$ cat config.mk
export PLATFORM = asap7
export DESIGN_NAME = mem_stream_reader
export DESIGN_NICKNAME = d
export VERILOG_FILES = /design/src/rtl/mem_stream_reader.sv
export SDC_FILE = /design/constraint.sdc
export NUM_CORES = 1
export LEC_CHECK = 0
export BUFFER_PORTS_ARGS = -buffer_cell BUFx2_ASAP7_75t_R
export CAP_MARGIN = 20
export CELL_PAD_IN_SITES_DETAIL_PLACEMENT = 0
export CELL_PAD_IN_SITES_GLOBAL_PLACEMENT = 1
export CORE_ASPECT_RATIO = 0.6
export CORE_UTILIZATION = 48
export CORNER = TC
export CTS_BUF_LIST = BUFx2_ASAP7_75t_R
export DETAILED_ROUTE_END_ITERATION = 6
export PLACE_DENSITY_LB_ADDON = 0.1
export SYNTH_ARGS = -nofsm -noshare
export SYNTH_HDL_FRONTEND = slang
export SYNTH_SLANG_ARGS = --single-unit
$ cat constraint.sdc
# times in ps, capacitances in fF
create_clock -name clk -period 570 [get_ports clk]
set_input_delay 57 -clock clk [delete_from_list [all_inputs] [get_ports clk]]
set_output_delay 57 -clock clk [all_outputs]
set_load 3 [all_outputs]
$ cat src/rtl/mem_stream_reader.sv
// Streams a block of words out of a synchronous-read RAM through a 2-entry skid FIFO with valid/ready flow control.
// Optional: define CHECKSUM_EN to add a running XOR checksum of accepted words.
module mem_stream_reader #(
   parameter int unsigned data_width = 32,
   parameter int unsigned addr_width = 4
) (
   input  logic                  clk,
   input  logic                  reset,
   input  logic                  start,
   input  logic [addr_width-1:0] start_addr,
   input  logic [addr_width:0]   count,
   output logic [addr_width-1:0] read_address,
   input  logic [data_width-1:0] ram_dout,
   output logic [data_width-1:0] out_data,
   output logic                  out_valid,
   input  logic                  out_ready,
   output logic                  busy,
   output logic                  done
`ifdef CHECKSUM_EN
   ,
   output logic [data_width-1:0] checksum
`endif
);

   localparam int unsigned CNT_W = addr_width + 1;

   typedef enum logic [1:0] {IDLE, RUN, FLUSH, DONE} state_t;

   state_t                  state;
   state_t                  state_next;
   logic                    busy_next;
   logic                    done_next;
   logic [CNT_W-1:0]        remaining;
   logic [data_width-1:0]   second;
   logic [1:0]              occ;
   logic                    in_flight;

   logic                    pop_c;
   logic                    start_c;
   logic                    issue_c;
   logic                    last_pop_c;
   logic [2:0]              pending_c;
   logic [1:0]              occ_next_c;

   assign pop_c      = out_valid && out_ready;
   assign start_c    = (state == IDLE) && start;
   // Words already buffered plus the one on its way, after this cycle's pop.
   assign pending_c  = 3'(occ) + 3'(in_flight) - 3'(pop_c);
   assign issue_c    = (state == RUN) && (remaining != '0) && (pending_c <= 3'd1);
   assign occ_next_c = 2'(occ + 2'(in_flight) - 2'(pop_c));
   assign last_pop_c = (state == FLUSH) && pop_c && (occ == 2'd1) && !in_flight;

   always_ff @(posedge clk) begin
      if (reset) begin
         state <= IDLE;
         busy  <= 1'b0;
         done  <= 1'b0;
      end else begin
         state <= state_next;
         busy  <= busy_next;
         done  <= done_next;
      end
   end

   always_comb begin
      state_next = state;
      busy_next  = 1'b0;
      done_next  = 1'b0;
      case (state)
         IDLE:    if (start) state_next = (count != '0) ? RUN : DONE;
         RUN:     if (issue_c && (remaining == CNT_W'(1))) state_next = FLUSH;
         FLUSH:   if (last_pop_c) state_next = DONE;
         DONE:    state_next = IDLE;
         default: state_next = IDLE;
      endcase
      busy_next = (state_next == RUN) || (state_next == FLUSH);
      done_next = (state_next == DONE);
   end

   // Address/count tracking and the 2-entry FIFO; out_data is the FIFO head.
   always_ff @(posedge clk) begin
      if (reset) begin
         read_address <= '0;
         remaining    <= '0;
         in_flight    <= 1'b0;
         occ          <= 2'd0;
         out_valid    <= 1'b0;
         out_data     <= '0;
         second       <= '0;
      end else begin
         if (start_c) begin
            read_address <= start_addr;
            remaining    <= count;
         end else if (issue_c) begin
            read_address <= addr_width'(read_address + addr_width'(1));
            remaining    <= CNT_W'(remaining - CNT_W'(1));
         end
         in_flight <= issue_c;

         case ({in_flight, pop_c})
            2'b10: begin
               if (occ == 2'd0) out_data <= ram_dout;
               else             second   <= ram_dout;
            end
            2'b01: begin
               if (occ == 2'd2) out_data <= second;
            end
            2'b11: begin
               if (occ == 2'd1) begin
                  out_data <= ram_dout;
               end else begin
                  out_data <= second;
                  second   <= ram_dout;
               end
            end
            default: ;
         endcase
         occ       <= occ_next_c;
         out_valid <= (occ_next_c != 2'd0);
      end
   end

`ifdef CHECKSUM_EN
   always_ff @(posedge clk) begin
      if (reset || start_c) checksum <= '0;
      else if (pop_c)       checksum <= checksum ^ out_data;
   end
`endif

endmodule

==> results.py <==
metrics = {
    "global_routing": {
        "grt_use_total_pct": 9.05,
        "grt_pass1_wl_um": 2180,
        "grt_max_degree": 40,
        "first_global_vias": 4560,
        "grt_overflow": 0,
    },
    "critical_path": {
        "crit_arrival_ps": 470,
        "r2r_start": "occ[0]",
        "path_cells": "INVx1, AND3x1, OA21x2, NOR2x1, OA211x2",
        "r2r-end": "second[10]",
        "worst-r2r-setup-slack_ps": 164,
        "critical-path-top-delay-family": "simple AND/OR/NAND/NOR gates",
        "path_buf_inv": 1,
        "crit_required_ps": 634,
        "cp_slowest_stage_delay_ps": 116,
        "crit_type": "reg2reg",
        "crit_path_end_kind": "register",
        "slowest_stage": "NOR2x1",
        "crit_fanout": 33,
        "worstSetupStartpointType": "register",
        "worstRegToRegCells": 5,
    },
    "timing": {
        "tightest_slew_ps": 224,
        "final_max_slew_viol_count": 0,
        "hold_violations": 0,
        "rsz0062_at_grt": "no",
        "max_freq_mhz": 2460,
        "min_period_ps": 406,
        "setup_viol": 0,
        "finalClockSkew_ps": 7.22,
        "min_period_over_period_pct": 71.2,
        "setup_tns_ps": 0,
        "max_slew_margin_pct": 30.0,
    },
    "routing": {
        "wl_per_cell_um": 2.17,
        "drc": 0,
        "viasPerCell": 7.77,
        "wl_m4_um": 128,
        "m3_length_um": 607,
        "wl_m2_um": 569,
        "drtIter0Drc": 111,
        "vias": 4828,
        "postRouteWirelength_um": 1350,
        "ant_nets": 0,
        "drtPass1Iterations": 4,
    },
    "floorplanning": {
        "dieArea_um2": 182,
        "die_y_um": 10.9,
        "core_area_um2": 127,
        "start_util_pct": 49.4,
        "die_w_um": 16.8,
        "io_pins": 84,
        "rows": 32,
    },
    "finish": {
        "antenna_cells": 0,
        "final_common_cell": "BUFx2",
        "drive_gt1_share_pct": 32.7,
        "finish.instance_area_um2": 68.8,
        "nets": 597,
        "layout_common_cells": "93 x BUFx2, 81 x INVx1, 81 x DFFHQNx1",
        "area_growth_pct": 9.49,
    },
    "clock_network": {
        "cts_tree": "built",
        "cts_buffers": 9,
        "hold_buffers": 0,
        "h-tree-depth": 3,
        "clkSlewWorstSetupHoldPaths_ps": 41,
        "clk_latency_ps": 68,
        "clock_path_buffers": 2,
        "cts_sinks": 81,
        "cts-root-buf": "BUFx2",
        "cts_resized": 0,
        "postCtsSetupBuffers": 0,
    },
    "place": {
        "post_dp_cell_area_um2": 67.7,
        "io_buffers": 83,
        "routabilityCongestion": 0.536,
        "hpwl_um": 892,
    },
    "logic_synthesis": {
        "syn_area_um2": 62.9,
        "synth_top_area_share_pct": 37.6,
        "syn_avg_cell_area_um2": 0.126,
        "synth_cell_type_count": 35,
        "async_flop_share_pct": 0,
        "synth.net_count": 545,
        "synthFlopType": "DFFHQNx1",
        "synth_area_leaders": "DFFHQNx1 38%, AOI21x1 13%, OR3x1 10%, OA211x2 7.8%, AO221x1 7.4%",
        "ys_seq_area_share_pct": 37.6,
        "ys_ff_latch": 81,
        "yosysTopAreaCell": "DFFHQNx1",
        "syn_inst": 500,
        "yosys_warnings": 1,
    },
    "run_status": {
        "outcome": "finished, final reports clean",
    },
    "worst_hold_path": {
        "hold_path_end": "out_data[2]",
        "hp-start": "ram_dout[2]",
        "hp-class": "in2reg",
        "min_path_cells": 4,
    },
    "run": {
        "max_cap_violations": 0,
    },
    "power_and_ir_drop": {
        "p_per_area_nw_per_um2": 6760,
        "ir_drop_uv": 1930,
        "p_leak_nw": 61.4,
    },
}
-- stage by stage --
step                hold WS, ps  util (%)  worst slack, ps  power [W]  cells
floorplan                  63.9         -              311   0.000368    500
global placement           65.5      53.0              188   0.000388    604
detailed placement         65.3      53.1              179   0.000392    605
CTS                        19.0      54.0              174   0.000467    621
global route               16.2      54.0              155   0.000482    621
finish                     21.6      54.0              164   0.000466    621
-- report_power, final --
part | internal, W | total (W) | switching [W]
Sequential | 0.000200 | 0.000215 | 0.0000145
Clock | 0.0000214 | 0.0000814 | 0.0000601
Combinational | 0.0000688 | 0.000169 | 0.000101
-- worst register-to-register path, stage delays in order, from the launching register on --
cell,delay (ps)
DFFHQNx1,66
INVx1,33
AND3x1,39
OA21x2,66
NOR2x1,125
OA211x2,75
-- cell usage after synthesis, types with 2 or more instances --
master    instances
AO21x1            6
AND4x1            3
DFFHQNx1         81
AOI21x1          68
NAND2x1           3
BUFx2            37
AND2x2           11
BUFx3             8
AND3x1            9
OAI21x1           2
NOR2x1            6
AO32x1            5
AO221x1          32
OR3x1            73
OA21x2           12
INVx3             2
INVx1            81
OA211x2          42
XNOR2x2           3
-- kinds of logic after synthesis --
logic type	after synthesis	synth area share (%)
XOR/XNOR	3	0.765
buffers and inverters	131	11.8
AND/OR/NAND/NOR	111	15.9
AO/OA/AOI/OAI	174	34.0
flip-flops	81	37.6
-- sequential cells by signal, indices dropped and copies added, names as in the netlist, 2 cells and up --
signal        flops
read_address      4
state             2
occ               2
remaining         5
second           32
out_data         32
-- routing by layer --
metal | up-vias | track usage, % | part of all wire [%]
M1 | 1873 | - | -
M5 | 0 | 2.12 | 3.0
M7 | - | 0 | 0
M6 | 0 | 0 | 0
M4 | 53 | 3.32 | 9.5
M2 | 2623 | 21.5 | 42
M3 | 279 | 17.2 | 45
-- area by class of cell --
type	instances	area, um2
Fill cell	722	58.5
Multi-Input combinational cell	288	31.8
Sequential cell	81	23.6
Timing Repair Buffer	88	6.60
Inverter	84	3.75
Tap cell	64	1.87
Clock buffer	10	0.729
Clock inverter	6	0.423
-- worst max-delay path by stage --
stage / endpoint / slack [ps] / cells past startpoint / startpoint
5_1_grt: second[10] / 155 / 5 / occ[0]
3_3_place_gp: second[3] / 188 / 5 / occ[0]
3_5_place_dp: second[4] / 179 / 5 / occ[0]
6_report: second[10] / 164 / 5 / occ[0]
2_1_floorplan: out_data[18] / 311 / 7 / out_valid
4_1_cts: second[10] / 174 / 5 / occ[0]
No activity file was read; power rests on OpenSTA's default activity.
